### src/rtl/caesar_sram_streamer_pkg.sv
// caesar_sram_streamer_pkg: shared widths and FSM state encoding for the SRAM streamer
package caesar_sram_streamer_pkg;
  localparam int AddrWidth = 12;
  localparam int LenWidth  = 13;
  localparam int DataWidth = 32;
  typedef enum logic [2:0] {IDLE, WRITE, READ, FLUSH, DONE} state_e;
endpackage

### src/rtl/caesar_stream_fifo.sv
// caesar_stream_fifo: small read-return buffer (DEPTH 2..4) with occupancy count
module caesar_stream_fifo
  import caesar_sram_streamer_pkg::*;
#(
  parameter int DEPTH = 2,
  parameter int WIDTH = DataWidth
) (
  input  logic             clk_i,
  input  logic             rst_ni,
  input  logic             push_i,
  input  logic             pop_i,
  input  logic [WIDTH-1:0] data_i,
  output logic [WIDTH-1:0] data_o,
  output logic             full_o,
  output logic             empty_o,
  output logic [2:0]       count_o
);
  logic [WIDTH-1:0] mem_q [DEPTH];
  logic [WIDTH-1:0] mem_d [DEPTH];
  logic [1:0] wr_ptr_q, wr_ptr_d, rd_ptr_q, rd_ptr_d;
  logic [2:0] count_q, count_d;
  logic do_push, do_pop;
  // Pointer/count update; overflowing pushes and underflowing pops are ignored
  always_comb begin
    full_o   = count_q == 3'(DEPTH);
    empty_o  = count_q == 3'd0;
    count_o  = count_q;
    data_o   = mem_q[rd_ptr_q];
    do_push  = push_i && !full_o;
    do_pop   = pop_i && !empty_o;
    mem_d    = mem_q;
    if (do_push) mem_d[wr_ptr_q] = data_i;
    wr_ptr_d = !do_push ? wr_ptr_q : wr_ptr_q == 2'(DEPTH-1) ? 2'd0 : wr_ptr_q + 2'd1;
    rd_ptr_d = !do_pop ? rd_ptr_q : rd_ptr_q == 2'(DEPTH-1) ? 2'd0 : rd_ptr_q + 2'd1;
    count_d  = count_q + 3'(do_push) - 3'(do_pop);
  end
  // State registers with synchronous active-low reset
  always_ff @(posedge clk_i) begin
    if (!rst_ni) begin
      mem_q    <= '{default: '0};
      wr_ptr_q <= '0;
      rd_ptr_q <= '0;
      count_q  <= '0;
    end else begin
      mem_q    <= mem_d;
      wr_ptr_q <= wr_ptr_d;
      rd_ptr_q <= rd_ptr_d;
      count_q  <= count_d;
    end
  end
endmodule

### src/rtl/caesar_sram_streamer.sv
// caesar_sram_streamer: streams words into or out of a single-port SRAM bank
module caesar_sram_streamer
  import caesar_sram_streamer_pkg::*;
#(
  parameter int NUM_WORDS    = 1024,
  parameter int RD_BUF_DEPTH = 2
) (
  input  logic                 clk_i,
  input  logic                 rst_ni,
  input  logic                 cmd_valid_i,
  output logic                 cmd_ready_o,
  input  logic                 cmd_write_i,
  input  logic [AddrWidth-1:0] cmd_addr_i,
  input  logic [LenWidth-1:0]  cmd_len_i,
  input  logic                 wr_valid_i,
  output logic                 wr_ready_o,
  input  logic [DataWidth-1:0] wr_data_i,
  input  logic [3:0]           wr_be_i,
  output logic                 rd_valid_o,
  input  logic                 rd_ready_i,
  output logic [DataWidth-1:0] rd_data_o,
  output logic                 mem_req_o,
  output logic                 mem_we_o,
  output logic [AddrWidth-1:0] mem_addr_o,
  output logic [DataWidth-1:0] mem_wdata_o,
  output logic [3:0]           mem_be_o,
  output logic                 mem_set_retentive_no,
  input  logic [DataWidth-1:0] mem_rdata_i,
  input  logic                 retain_req_i,
  output logic                 busy_o,
  output logic                 done_o
);
  state_e state_q, state_d;
  logic [AddrWidth-1:0] addr_q, addr_d, addr_nxt;
  logic [LenWidth-1:0] cnt_q, cnt_d;
  logic inflight_q, inflight_d;
  logic cmd_fire, wr_fire, rd_issue, step, fifo_pop, fifo_full, fifo_empty;
  logic [2:0] fifo_count;
  caesar_stream_fifo #(.DEPTH(RD_BUF_DEPTH), .WIDTH(DataWidth)) u_rd_buf (
    .clk_i   (clk_i),
    .rst_ni  (rst_ni),
    .push_i  (inflight_q),
    .pop_i   (fifo_pop),
    .data_i  (mem_rdata_i),
    .data_o  (rd_data_o),
    .full_o  (fifo_full),
    .empty_o (fifo_empty),
    .count_o (fifo_count)
  );
  // Handshakes and SRAM drive; reads are only issued when the buffer has room for every in-flight word
  always_comb begin
    cmd_ready_o          = state_q == IDLE;
    busy_o               = state_q != IDLE;
    done_o               = state_q == DONE;
    wr_ready_o           = state_q == WRITE;
    rd_valid_o           = (state_q == READ || state_q == FLUSH) && !fifo_empty;
    cmd_fire             = cmd_valid_i && cmd_ready_o;
    wr_fire              = wr_valid_i && wr_ready_o;
    rd_issue             = state_q == READ && !fifo_full && (fifo_count + 3'(inflight_q)) < 3'(RD_BUF_DEPTH);
    fifo_pop             = rd_valid_o && rd_ready_i;
    step                 = wr_fire || rd_issue;
    addr_nxt             = addr_q == AddrWidth'(NUM_WORDS - 1) ? '0 : addr_q + 12'd1;
    mem_req_o            = step;
    mem_we_o             = wr_fire;
    mem_addr_o           = addr_q;
    mem_wdata_o          = wr_fire ? wr_data_i : '0;
    mem_be_o             = wr_fire ? wr_be_i : rd_issue ? 4'hF : 4'h0;
    mem_set_retentive_no = !(state_q == IDLE && retain_req_i && !cmd_valid_i);
  end
  // Next-state, address and remaining-count computation
  always_comb begin
    state_d    = state_q;
    addr_d     = step ? addr_nxt : addr_q;
    cnt_d      = step ? cnt_q - 13'd1 : cnt_q;
    inflight_d = rd_issue;
    case (state_q)
      IDLE: if (cmd_fire) begin
        addr_d  = cmd_addr_i;
        cnt_d   = cmd_len_i;
        state_d = cmd_len_i == '0 ? DONE : cmd_write_i ? WRITE : READ;
      end
      WRITE:   state_d = wr_fire && cnt_q == 13'd1 ? DONE : WRITE;
      READ:    state_d = rd_issue && cnt_q == 13'd1 ? FLUSH : READ;
      FLUSH:   state_d = !inflight_q && fifo_empty ? DONE : FLUSH;
      default: state_d = IDLE;
    endcase
  end
  // Control registers; reset aborts any transfer and forgets in-flight reads
  always_ff @(posedge clk_i) begin
    if (!rst_ni) begin
      state_q    <= IDLE;
      addr_q     <= '0;
      cnt_q      <= '0;
      inflight_q <= 1'b0;
    end else begin
      state_q    <= state_d;
      addr_q     <= addr_d;
      cnt_q      <= cnt_d;
      inflight_q <= inflight_d;
    end
  end
endmodule

### config.mk
export PLATFORM = asap7
export DESIGN_NAME = caesar_sram_streamer
export DESIGN_NICKNAME = d
export VERILOG_FILES = /design/src/rtl/caesar_sram_streamer_pkg.sv /design/src/rtl/caesar_stream_fifo.sv /design/src/rtl/caesar_sram_streamer.sv
export SDC_FILE = /design/constraint.sdc
export NUM_CORES = 1
export LEC_CHECK = 0
export BUFFER_PORTS_ARGS = -buffer_cell BUFx2_ASAP7_75t_R
export CAP_MARGIN = 20
export CELL_PAD_IN_SITES_DETAIL_PLACEMENT = 1
export CELL_PAD_IN_SITES_GLOBAL_PLACEMENT = 1
export CORE_UTILIZATION = 45
export CORNER = BC
export CTS_BUF_LIST = BUFx2_ASAP7_75t_R BUFx4_ASAP7_75t_R BUFx8_ASAP7_75t_R
export CTS_CLUSTER_SIZE = 12
export DETAILED_ROUTE_END_ITERATION = 6
export GPL_ROUTABILITY_DRIVEN = 0
export HOLD_SLACK_MARGIN = 6.0
export MAX_ROUTING_LAYER = M5
export PLACE_DENSITY = 0.89
export SYNTH_ARGS = -nofsm -noshare
export SYNTH_HDL_FRONTEND = slang
export SYNTH_SLANG_ARGS = --single-unit
export TNS_END_PERCENT = 10
### constraint.sdc
# times in ps, capacitances in fF
create_clock -name clk_i -period 426 [get_ports clk_i]
set_clock_uncertainty 20 [all_clocks]
set_input_delay 21.3 -clock clk_i [delete_from_list [all_inputs] [get_ports clk_i]]
set_output_delay 21.3 -clock clk_i [all_outputs]
set_load 2 [all_outputs]
* Yosys cells after proc, flatten, opt, wreduce, memory -nomap -nowiden
Cells that the tools add are included.
Widths: inputs -> output; s select.
** Storage, ports and cells
- Memories :: 0
- Latch bits :: 0
- Register bits :: 100
- Bits in writable memories :: 0
- Memory bits (read-only) :: 0
- Output and inout bits :: 88
- Logic and storage cells :: 82
** Operators by class
- Bitwise gates (word level) :: 2
- Multipliers :: 0
- Shift-type cells :: 0
- $lt $le $gt $ge :: 4
- Multiplexer cells :: 25
- Add/sub/neg operators :: 7
- Divide/modulo/power cells :: 0
- Equality and inequality tests :: 10
- Reductions and logical operators :: 25
** Operators by type and width (number)
- $mux 32 :: 5
- $bwmux 64 :: 1
- $mux 12 :: 4
- $mux 13 :: 3
- $demux 32 s1 :: 1
- $logic_and 1x1->1 :: 14
- $eq 13x1->1 const B :: 1
- $logic_not 13->1 :: 1
- $sub 13x1->13 const B :: 1
- $add 12x1->12 const B :: 1
- $eq 12x10->1 const B :: 1
- $mux 3 :: 4
- $pmux 3 s4 :: 1
- $eq 3x2->1 const B :: 3
- $mux 4 :: 2
- $add 3x1->3 :: 2
- $ge 3x2->1 const B :: 2
- $logic_not 3->1 :: 2
- $mux 2 :: 3
- $not 2->3 :: 2
- $logic_not 1->1 :: 5
- $add 2x1->2 const B :: 2
- $eq 2x1->1 const B :: 2
- $eq 3x1->1 const B :: 1
- other kinds (8) :: 9

* Longest topological paths before layout
Gate-level depths: netlist of the first run.
- Depth after elaboration :: 8
- Depth in mapped cells :: 10
- Depth with buffers taken out :: 8

* Cells and area by module
From an unflattened synthesis of the first run, not the netlist that was laid out.
** Second synthesis, totals
- Cells, all modules :: 629
- Area total of the unflattened synthesis :: 79.476 µm²
** By module, submodules not included
- caesar_stream_fifo :: seq. area each 20.412 µm², cells each 358, times used 1, area an instance 48.741 µm²
- caesar_sram_streamer :: seq. area each 8.456 µm², cells each 271, times used 1, area an instance 30.735 µm²

* Worst setup path after synthesis of the first run
OpenSTA, ideal clock, no wires.
- Path kind :: register to register
- Start point :: reg u_rd_buf.count_q[1] (netlist: u_rd_buf.count_o[1])
- End point :: reg u_rd_buf.count_q[2] (netlist: u_rd_buf.count_o[2])
- Path slack :: 165.1 ps
- Clock period less this slack :: 260.9 ps
- Data arrival time :: 225.9 ps
- Path buffers :: 1
- Required time :: 391.0 ps
- Stages on the path, launching flop included :: 10
- Cells stage by stage :: DFFHQNx1 > BUFx6f > NAND3x1 > AND4x1 > XNOR2x2 > AND2x2 > FAx1 > XNOR2x2 > XNOR2x2 > AND2x2
** Between the ends
- Cells in the longest elaborated chain, start to end :: 6
- Elaborated cells between the ends (all ways) :: 10
- Those cells by class :: 2 x add/sub; 1 x eq/ne; 7 x reduce/logical
** RTL lines
- start, declared :: RTL line caesar_stream_fifo.sv:21 : logic [2:0] count_q, count_d;
- start signal, assigned :: RTL line caesar_stream_fifo.sv:48 : count_q <= count_d;
- parallel branches: the longest is 5 deep, another holds $add 3x1->3
- $sub 3x1->3 * :: RTL line caesar_stream_fifo.sv:35 : count_d = count_q + 3'(do_push) - 3'(do_pop);
Mark *: on every way between the ends.
A chain may end at the register's enable or synchronous reset.

* Worst setup path in the final report of the first run
- Start point :: reg state_q[2]
- End point :: out mem_wdata_o[5]
** Between the ends
- Cells in the longest elaborated chain, start to end :: 3
** RTL lines
- start, declared :: RTL line caesar_sram_streamer.sv:33 : state_e state_q, state_d;
- start signal, assigned :: RTL line caesar_sram_streamer.sv:96 : state_q <= state_d;
- $eq 3x1->1 :: RTL line caesar_sram_streamer.sv:55 : wr_ready_o = state_q == WRITE;
- $logic_and 1x1->1 :: RTL line caesar_sram_streamer.sv:58 : wr_fire = wr_valid_i && wr_ready_o;
- $mux 32 :: RTL line caesar_sram_streamer.sv:66 : mem_wdata_o = wr_fire ? wr_data_i : '0;
- end, declared :: RTL line caesar_sram_streamer.sv:25 : output logic [DataWidth-1:0] mem_wdata_o,
No other way between the ends.

==> results.py, run 1 <==
metrics = {
    "outcome": {
        "outcome": "complete, no violations",
    },
    "synthesis": {
        "netlist_area_sq_um": 81.5,
        "synthFlopType": "DFFHQNx1",
        "synth_nets": 762,
        "synth_warnings": 1,
        "synthArstFlopShare": 0,
        "synth-seq-cells": 99,
        "syn_inst": 661,
        "ys_seq_area_frac": 0.354,
        "synth_area_per_cell_sq_um": 0.123,
        "synth_cell_type_count": 40,
    },
    "timing": {
        "relSlewSlack": 0.503,
        "setup_tns_ps": 0,
        "setup_viol": 0,
        "max_freq_mhz": 2870,
        "maxSlewViolCount": 0,
        "period_needed_ps": 348,
        "rsz0062_at_grt": "no",
        "finalCritPeriodShare": 0.818,
        "hold_viol": 0,
        "tightest_slew_ps": 159,
    },
    "detailed_routing": {
        "wl_m2_microns": 952,
        "routed-wl-m4_microns": 279,
        "drt-total-wl_microns": 2790,
        "drtPass1Iterations": 4,
        "routed-wl-m3_microns": 1470,
        "vias_per_cell": 7.01,
        "drtIter0Drc": 204,
        "post_drt_wl_per_cell_microns": 2.43,
        "detail-route-antenna-nets": 0,
        "num_vias": 8053,
        "drcViolationCount": 0,
    },
    "global_route": {
        "grt_max_degree": 73,
        "groute.usage.overall": 0.161,
        "grt_pass1_wl_microns": 3850,
        "grt_pass1_vias": 7702,
        "grt-ovfl-total": 0,
    },
    "place": {
        "dp_hpwl_microns": 1500,
        "dp.cells": 896,
        "io_buffers": 187,
        "postPlaceCellArea_sq_um": 93.9,
    },
    "power": {
        "power_mw": 1.05,
        "p_comb_frac": 0.386,
        "seq_power_share": 0.421,
        "switching_power_uw": 378,
        "p_int_uw": 676,
        "max-vdd-ir-drop_uv": 2490,
        "leakage_nw": 74.4,
        "p_sw_frac": 0.358,
        "p_clk_frac": 0.193,
        "p_per_area_mw_per_mm2": 9320,
    },
    "clocking": {
        "cts_tree": "done",
        "clockBufferDepth": 2,
        "cts-root-buf": "BUFx4",
        "cts_buffers": 9,
        "clock_latency_ps": 52,
        "clk_pin_slew_ps": 24,
        "cts_sinks": 99,
        "cts_setup_buffers": 0,
        "htree_levels": 3,
    },
    "setup_path": {
        "critPathCaptureType": "output port",
        "arrival_ps": 307,
        "crit_start": "state_q[2]$_SDFFE_PN0P_",
        "worstPathMaxFanout": 34,
        "crit_required_ps": 385,
        "startpoint_type": "flop",
        "worstReg2RegStart": "state_q[1]$_SDFFE_PN0P_",
        "critPathKind": "reg -> out",
    },
    "floorplanning": {
        "start_util": 0.460,
        "dieHeight_microns": 15.5,
        "fp.coreArea_sq_um": 177,
        "io_pins": 188,
        "rows": 49,
        "die_area_sq_um": 239,
        "die-width_microns": 15.5,
    },
    "cells_and_area": {
        "multiInputGateArea_sq_um": 44.7,
        "final-instance-count-excl-fill": 1149,
        "final_common_cell": "BUFx2",
        "fillers": 1486,
        "syn2layout_area_growth_pct": 38.6,
        "stdcell_area_sq_um": 113,
        "final_cell_mix": "BUFx2, NAND2x1, DFFHQNx1, OA211x2, INVx1",
        "seq_area_sq_um": 28.9,
        "n_antenna_cell": 0,
        "layout.nets": 1147,
        "drive_gt1_frac": 0.615,
    },
    "hold_path": {
        "hp-start": "mem_rdata_i[18]",
        "hp-class": "in -> reg",
    },
    "flow_run": {
        "drv_cap": 0,
    },
}
## cell families after synthesis
kind of cell,after synthesis,synth area share
AOI/OAI and AO/OA,164,0.234
and+or+nand+nor,266,0.300
adders and majority gates,1,0.00250
xor gates and xnor gates,6,0.0118
buffers and inverters,125,0.0978
DFF,99,0.354
## critical path, cell delays in order (launching register included)
cell and delay (ps):
DFFHQNx1 57, INVx1 19, OR3x1 46, INVx1 80, AND2x2 31, BUFx2 16
## state kept, by name, summed over array words and instances (netlist names)
register / count
inflight_q: 1
cnt_q: 13
mem_addr_o: 12
u_rd_buf.count_o: 3
u_rd_buf.mem_q: 64
u_rd_buf.wr_ptr_q: 2
u_rd_buf.rd_ptr_q: 1
state_q: 3
## layout make-up
type | count | area share
Inverter | 71 | 0.0285
Multi-Input combinational cell | 437 | 0.396
Sequential cell | 99 | 0.256
Clock buffer | 10 | 0.00878
Clock inverter | 6 | 0.00723
Timing Repair Buffer | 428 | 0.279
Tap cell | 98 | 0.0253
## worst paths after layout
path	endpoint	slack, ps	cells past startpoint
setup / recovery	mem_wdata_o[5]	78	5
hold / removal	u_rd_buf.mem_q[50]$_SDFFE_PN0P_	9	5
setup reg to reg	state_q[0]$_SDFFE_PN0P_	117	7
hold reg to reg	u_rd_buf.wr_ptr_q[1]$_SDFFE_PN0P_	24	2
## synth_stat cells (all sizes together) (2+ instances only)
library cell,count,area [sq um]
AND2,48,4.26
AND3,28,2.45
AND4,12,1.22
AND5,10,1.17
AO21,7,0.612
AO221,2,0.292
AO31,2,0.467
AO32,17,1.98
AOI21,2,0.233
BUF,54,4.75
DFFHQN,99,28.9
INV,71,3.22
NAND2,113,10.0
NAND3,2,0.321
NOR2,12,1.05
OA21,52,5.31
OA211,73,8.51
OA31,3,0.656
OAI21,2,0.233
OR2,5,0.437
OR3,16,1.41
OR4,15,1.56
OR5,5,0.583
XNOR2,6,0.962
## timing repair
action,in CTS,in global routing
resized for setup,0,0
hold endpoints to repair,94,23
hold buffers,185,52
## power groups by stage
| stage | registers, mW | clock network [mW] | logic, mW |
|---|---|---|---|
| floorplan | 0.446 | 0 | 0.280 |
| detailed placement | 0.455 | 0 | 0.337 |
| global route | 0.446 | 0.212 | 0.419 |
| CTS | 0.440 | 0.200 | 0.376 |
| finish | 0.444 | 0.203 | 0.406 |
| global placement | 0.453 | 0 | 0.330 |
## per-stage QoR
| stage | setup slack, ps | hold WS, ps | util |
|---|---|---|---|
| floorplan | 165 | 3.92 | - |
| global placement | 145 | 16.3 | 0.530 |
| detailed placement | 134 | 16.8 | 0.530 |
| CTS | 83.7 | -22.8 | 0.616 |
| global route | 67.6 | 6.47 | 0.638 |
| finish | 77.7 | 9.22 | 0.638 |
## layer usage
metal,vias to the layer above,global-route usage,share of wire
M7,-,-,0
M6,0,-,0
M5,0,0.0339,0.032
M4,91,0.0430,0.10
M3,580,0.268,0.53
M2,4320,0.254,0.34
M1,3062,-,-
Note: power is estimated with default switching activity, not from simulation.
==> run 2, diff against run 1 <==
--- a/config.mk
+++ b/config.mk
@@ -9,7 +9,7 @@
 export CAP_MARGIN = 20
 export CELL_PAD_IN_SITES_DETAIL_PLACEMENT = 1
 export CELL_PAD_IN_SITES_GLOBAL_PLACEMENT = 1
-export CORE_UTILIZATION = 45
+export CORE_UTILIZATION = 41
 export CORNER = BC
 export CTS_BUF_LIST = BUFx2_ASAP7_75t_R BUFx4_ASAP7_75t_R BUFx8_ASAP7_75t_R
 export CTS_CLUSTER_SIZE = 12
@@ -17,7 +17,7 @@
 export GPL_ROUTABILITY_DRIVEN = 0
 export HOLD_SLACK_MARGIN = 6.0
 export MAX_ROUTING_LAYER = M5
-export PLACE_DENSITY = 0.89
+export PLACE_DENSITY = 0.82
 export SYNTH_ARGS = -nofsm -noshare
 export SYNTH_HDL_FRONTEND = slang
 export SYNTH_SLANG_ARGS = --single-unit
==> constraint.sdc (replaced) <==
# times in ps, capacitances in fF
create_clock -name clk_i -period 340 [get_ports clk_i]
set_clock_uncertainty 20 [all_clocks]
set_input_delay 17 -clock clk_i [delete_from_list [all_inputs] [get_ports clk_i]]
set_output_delay 17 -clock clk_i [all_outputs]
set_load 2 [all_outputs]
==> results.py, run 2 (synthesized netlist as in run 1, its figures left out) <==
metrics = {
    "cells_and_area": {
        "regMostFlops": "u_rd_buf.mem_q",
        "fillers": 1567,
        "final_cell_mix": "BUFx2, NAND2x1, DFFHQNx1, OA211x2, INVx1",
        "syn2layout_area_growth_pct": 40.6,
        "largest_register_ff_count": 64,
        "utilization": 0.593,
        "final-instance-count-excl-fill": 1173,
        "final_common_cell": "BUFx2",
        "n_antenna_cell": 0,
        "drive_gt1_frac": 0.622,
        "layout.nets": 1167,
    },
    "timing": {
        "setup_viol": 0,
        "finalCritPeriodShare": 0.961,
        "max_freq_mhz": 3060,
        "setup_tns_ps": 0,
        "maxSlewViolCount": 0,
        "relSlewSlack": 0.649,
        "rsz0062_at_grt": "no",
        "tightest_slew_ps": 112,
        "hold_viol": 0,
        "period_needed_ps": 327,
    },
    "global_route": {
        "grt-ovfl-total": 0,
        "groute.usage.overall": 0.144,
        "grt_pass1_vias": 7726,
        "grt_max_degree": 65,
        "grt_pass1_wl_microns": 3780,
    },
    "floorplanning": {
        "dieHeight_microns": 16.1,
        "start_util": 0.422,
        "die-width_microns": 16.1,
        "rows": 51,
        "io_pins": 188,
        "die_area_sq_um": 259,
        "fp.coreArea_sq_um": 193,
    },
    "setup_path": {
        "critPathCaptureType": "output port",
        "critPathKind": "reg -> out",
        "arrival_ps": 290,
        "worstReg2RegStart": "state_q[2]$_SDFFE_PN0P_",
        "startpoint_type": "flop",
        "crit_start": "state_q[2]$_SDFFE_PN0P_",
        "crit_required_ps": 303,
        "worstPathMaxFanout": 33,
    },
    "detailed_routing": {
        "wl_m2_microns": 927,
        "routed-wl-m3_microns": 1340,
        "post_drt_wl_per_cell_microns": 2.23,
        "routed-wl-m4_microns": 268,
        "vias_per_cell": 6.81,
        "drcViolationCount": 0,
        "top_layer": "M5",
        "num_vias": 7990,
        "drtPass1Iterations": 4,
        "drtIter0Drc": 145,
        "detail-route-antenna-nets": 0,
        "drt-total-wl_microns": 2620,
    },
    "clocking": {
        "clk_pin_slew_ps": 24,
        "htree_levels": 3,
        "cts-root-buf": "BUFx4",
        "cts_sinks": 99,
        "clock_latency_ps": 51,
        "cts_resized": 0,
        "cts_tree": "done",
        "clockBufferDepth": 2,
        "cts_buffers": 9,
    },
    "power": {
        "leakage_nw": 75.8,
        "p_comb_frac": 0.388,
        "p_sw_frac": 0.347,
        "max-vdd-ir-drop_uv": 3310,
        "p_per_area_mw_per_mm2": 11500,
        "p_clk_frac": 0.192,
        "seq_power_share": 0.419,
        "switching_power_uw": 458,
        "p_int_uw": 862,
    },
    "hold_path": {
        "hp-class": "in -> reg",
        "hp-start": "cmd_addr_i[4]",
    },
    "place": {
        "dp.cells": 903,
        "io_buffers": 187,
        "dp_hpwl_microns": 1490,
    },
    "flow_run": {
        "drv_cap": 0,
    },
    "outcome": {
        "outcome": "complete, no violations",
    },
}
-- run 2: worst paths after layout --
check | to | slack (ps) | depth (start not counted)
setup reg to reg | mem_addr_o[0]$_SDFF_PN0_ | 43 | 8
hold / removal | mem_addr_o[4]$_SDFF_PN0_ | 8 | 6
hold reg to reg | u_rd_buf.wr_ptr_q[1]$_SDFFE_PN0P_ | 24 | 2
setup / recovery | mem_be_o[0] | 13 | 6
-- run 2: per-stage QoR --
step           area, sq um  hold slack [ps]  setup WS (ps)  total power, mW
2_1_floorplan         81.5           -0.379           79.1            0.910
3_3_place_gp          94.3             11.8           70.0            0.983
3_5_place_dp          94.3             11.9           63.5            0.992
4_1_cts                110            -26.9           17.4             1.28
5_1_grt                115             6.74           4.32             1.35
6_report               115             8.26           13.4             1.32
-- run 2: metal layers --
layer	global-route usage	vias up
M1	-	3102
M2	0.232	4276
M3	0.234	525
M4	0.0468	87
M5	0.0241	0
M6	-	0
M7	-	-
-- run 2: layout make-up --
class,instances,area [sq um],area share
Multi-Input combinational cell,437,44.7,0.390
Timing Repair Buffer,448,33.1,0.288
Sequential cell,99,28.9,0.252
Inverter,71,3.22,0.0281
Tap cell,102,2.97,0.0259
Clock buffer,11,1.17,0.0102
Clock inverter,5,0.642,0.00560
-- run 2: timing repair --
| item | CTS | global route |
|---|---|---|
| setup buffers | 0 | 0 |
| hold buffers | 188 | 66 |
| hold endpoints to repair | 93 | 24 |
-- run 2: power by group through the flow --
stage	Sequential, mW	Clock (mW)	Combinational (mW)
floorplan	0.559	0	0.351
global placement	0.568	0	0.415
detailed placement	0.570	0	0.423
CTS	0.552	0.254	0.474
global route	0.557	0.267	0.531
finish	0.554	0.254	0.513
-- run 2: critical path: stages, from the launching register on --
cell	delay (ps)
DFFHQNx1	56
INVx1	18
OR3x1	43
OA21x2	36
INVx3	38
OA21x2	23
BUFx2	15
==> run 3, diff against run 2 <==
--- a/config.mk
+++ b/config.mk
@@ -18,6 +18,7 @@
 export HOLD_SLACK_MARGIN = 6.0
 export MAX_ROUTING_LAYER = M5
 export PLACE_DENSITY = 0.82
+export RECOVER_POWER = 100
 export SYNTH_ARGS = -nofsm -noshare
 export SYNTH_HDL_FRONTEND = slang
 export SYNTH_SLANG_ARGS = --single-unit
==> results.py, run 3 (synthesized netlist as in run 1, its figures left out) <==
metrics = {
    "global_route": {
        "grt-ovfl-total": 0,
        "grt_pass1_wl_microns": 3780,
        "grt_max_degree": 65,
        "groute.usage.overall": 0.144,
        "grt_pass1_vias": 7726,
    },
    "outcome": {
        "outcome": "complete, no violations",
    },
    "setup_path": {
        "arrival_ps": 354,
        "critPathKind": "reg -> reg",
        "worstPathMaxFanout": 64,
        "startpoint_type": "flop",
        "critPathCaptureType": "flop",
        "crit_required_ps": 363,
    },
    "floorplanning": {
        "rows": 51,
        "io_pins": 188,
        "die_area_sq_um": 259,
        "die-width_microns": 16.1,
        "start_util": 0.422,
        "fp.coreArea_sq_um": 193,
        "dieHeight_microns": 16.1,
    },
    "clocking": {
        "postCtsHoldBufs": 188,
        "clockBufferDepth": 2,
        "cts_sinks": 99,
        "clk_pin_slew_ps": 24,
        "cts-root-buf": "BUFx4",
        "clock_latency_ps": 51,
        "htree_levels": 3,
        "cts_resized": 0,
        "cts_tree": "done",
        "cts_setup_buffers": 0,
        "cts_buffers": 9,
    },
    "cells_and_area": {
        "syn2layout_area_growth_pct": 40.1,
        "regMostFlops": "u_rd_buf.mem_q",
        "largest_register_ff_count": 64,
        "n_antenna_cell": 0,
        "final_cell_mix": "BUFx2, NAND2x1, DFFHQNx1, OA211x2, INVx1",
        "layout.nets": 1167,
        "final_common_cell": "BUFx2",
        "final-instance-count-excl-fill": 1173,
        "drive_gt1_frac": 0.619,
    },
    "detailed_routing": {
        "drtPass1Iterations": 3,
        "detail-route-antenna-nets": 0,
        "num_vias": 8024,
        "post_drt_wl_per_cell_microns": 2.24,
        "drcViolationCount": 0,
        "drt-total-wl_microns": 2620,
        "vias_per_cell": 6.84,
        "drtIter0Drc": 183,
    },
    "place": {
        "dp.cells": 903,
        "io_buffers": 187,
        "dp_hpwl_microns": 1490,
    },
    "power": {
        "max-vdd-ir-drop_uv": 3310,
        "p_per_area_mw_per_mm2": 11600,
        "leakage_nw": 74.9,
    },
    "hold_path": {
        "hp-class": "in -> reg",
    },
    "timing": {
        "period_needed_ps": 331,
        "tightest_slew_ps": 215,
        "max_freq_mhz": 3020,
        "setup_viol": 0,
        "hold_viol": 0,
        "rsz0062_at_grt": "no",
        "finalCritPeriodShare": 0.974,
        "maxSlewViolCount": 0,
        "relSlewSlack": 0.327,
        "setup_tns_ps": 0,
    },
    "flow_run": {
        "drv_cap": 0,
    },
}
==> run 3: worst paths after layout <==
kind,startpoint,cells past startpoint,to,slack (ps)
setup / recovery,u_rd_buf.count_o[0]$_SDFF_PN0_,7,u_rd_buf.mem_q[36]$_SDFFE_PN0P_,9
hold / removal,cmd_addr_i[4],6,mem_addr_o[4]$_SDFF_PN0_,9
setup reg to reg,u_rd_buf.count_o[0]$_SDFF_PN0_,7,u_rd_buf.mem_q[36]$_SDFFE_PN0P_,9
hold reg to reg,u_rd_buf.wr_ptr_q[1]$_SDFFE_PN0P_,2,u_rd_buf.wr_ptr_q[1]$_SDFFE_PN0P_,24
==> run 3: where the power goes <==
group	switching [mW]	total, mW	leakage [nW]	internal, mW
clock	0.163	0.253	1.20	0.0906
combinational	0.242	0.513	57.4	0.271
sequential	0.0514	0.554	16.2	0.502
==> run 3: through the flow <==
stage | total power [mW] | util | setup slack (ps) | hold WS, ps | cell area [sq um]
4_1_cts | 1.28 | 0.568 | 17.4 | -26.9 | 110
3_3_place_gp | 0.983 | 0.488 | 70.0 | 11.8 | 94.3
6_report | 1.32 | 0.591 | 8.84 | 8.96 | 114
3_5_place_dp | 0.992 | 0.488 | 63.5 | 11.9 | 94.3
5_1_grt | 1.35 | 0.591 | 4.32 | 6.74 | 114
2_1_floorplan | 0.910 | - | 79.1 | -0.379 | 81.5
==> run 3: final cells by class <==
| type | instances | area, sq um |
|---|---|---|
| Sequential cell | 99 | 28.9 |
| Clock inverter | 5 | 0.642 |
| Tap cell | 102 | 2.97 |
| Fill cell | 1566 | 79.1 |
| Timing Repair Buffer | 448 | 32.8 |
| Inverter | 71 | 3.13 |
| Clock buffer | 11 | 1.17 |
| Multi-Input combinational cell | 437 | 44.7 |
==> run 3: layer usage <==
metal,wire [microns],track usage
M2,931,0.232
M3,1350,0.234
M4,271,0.0468
M5,70,0.0241
M6,0,-
M7,0,-
==> run 3: critical path, cell delays in order (launching register included) <==
cell and delay (ps):
DFFHQNx1 56, AND2x2 26, AO21x1 26, OR3x2 27, BUFx2 79, NAND2x1 33, OA211x2 25, BUFx2 15
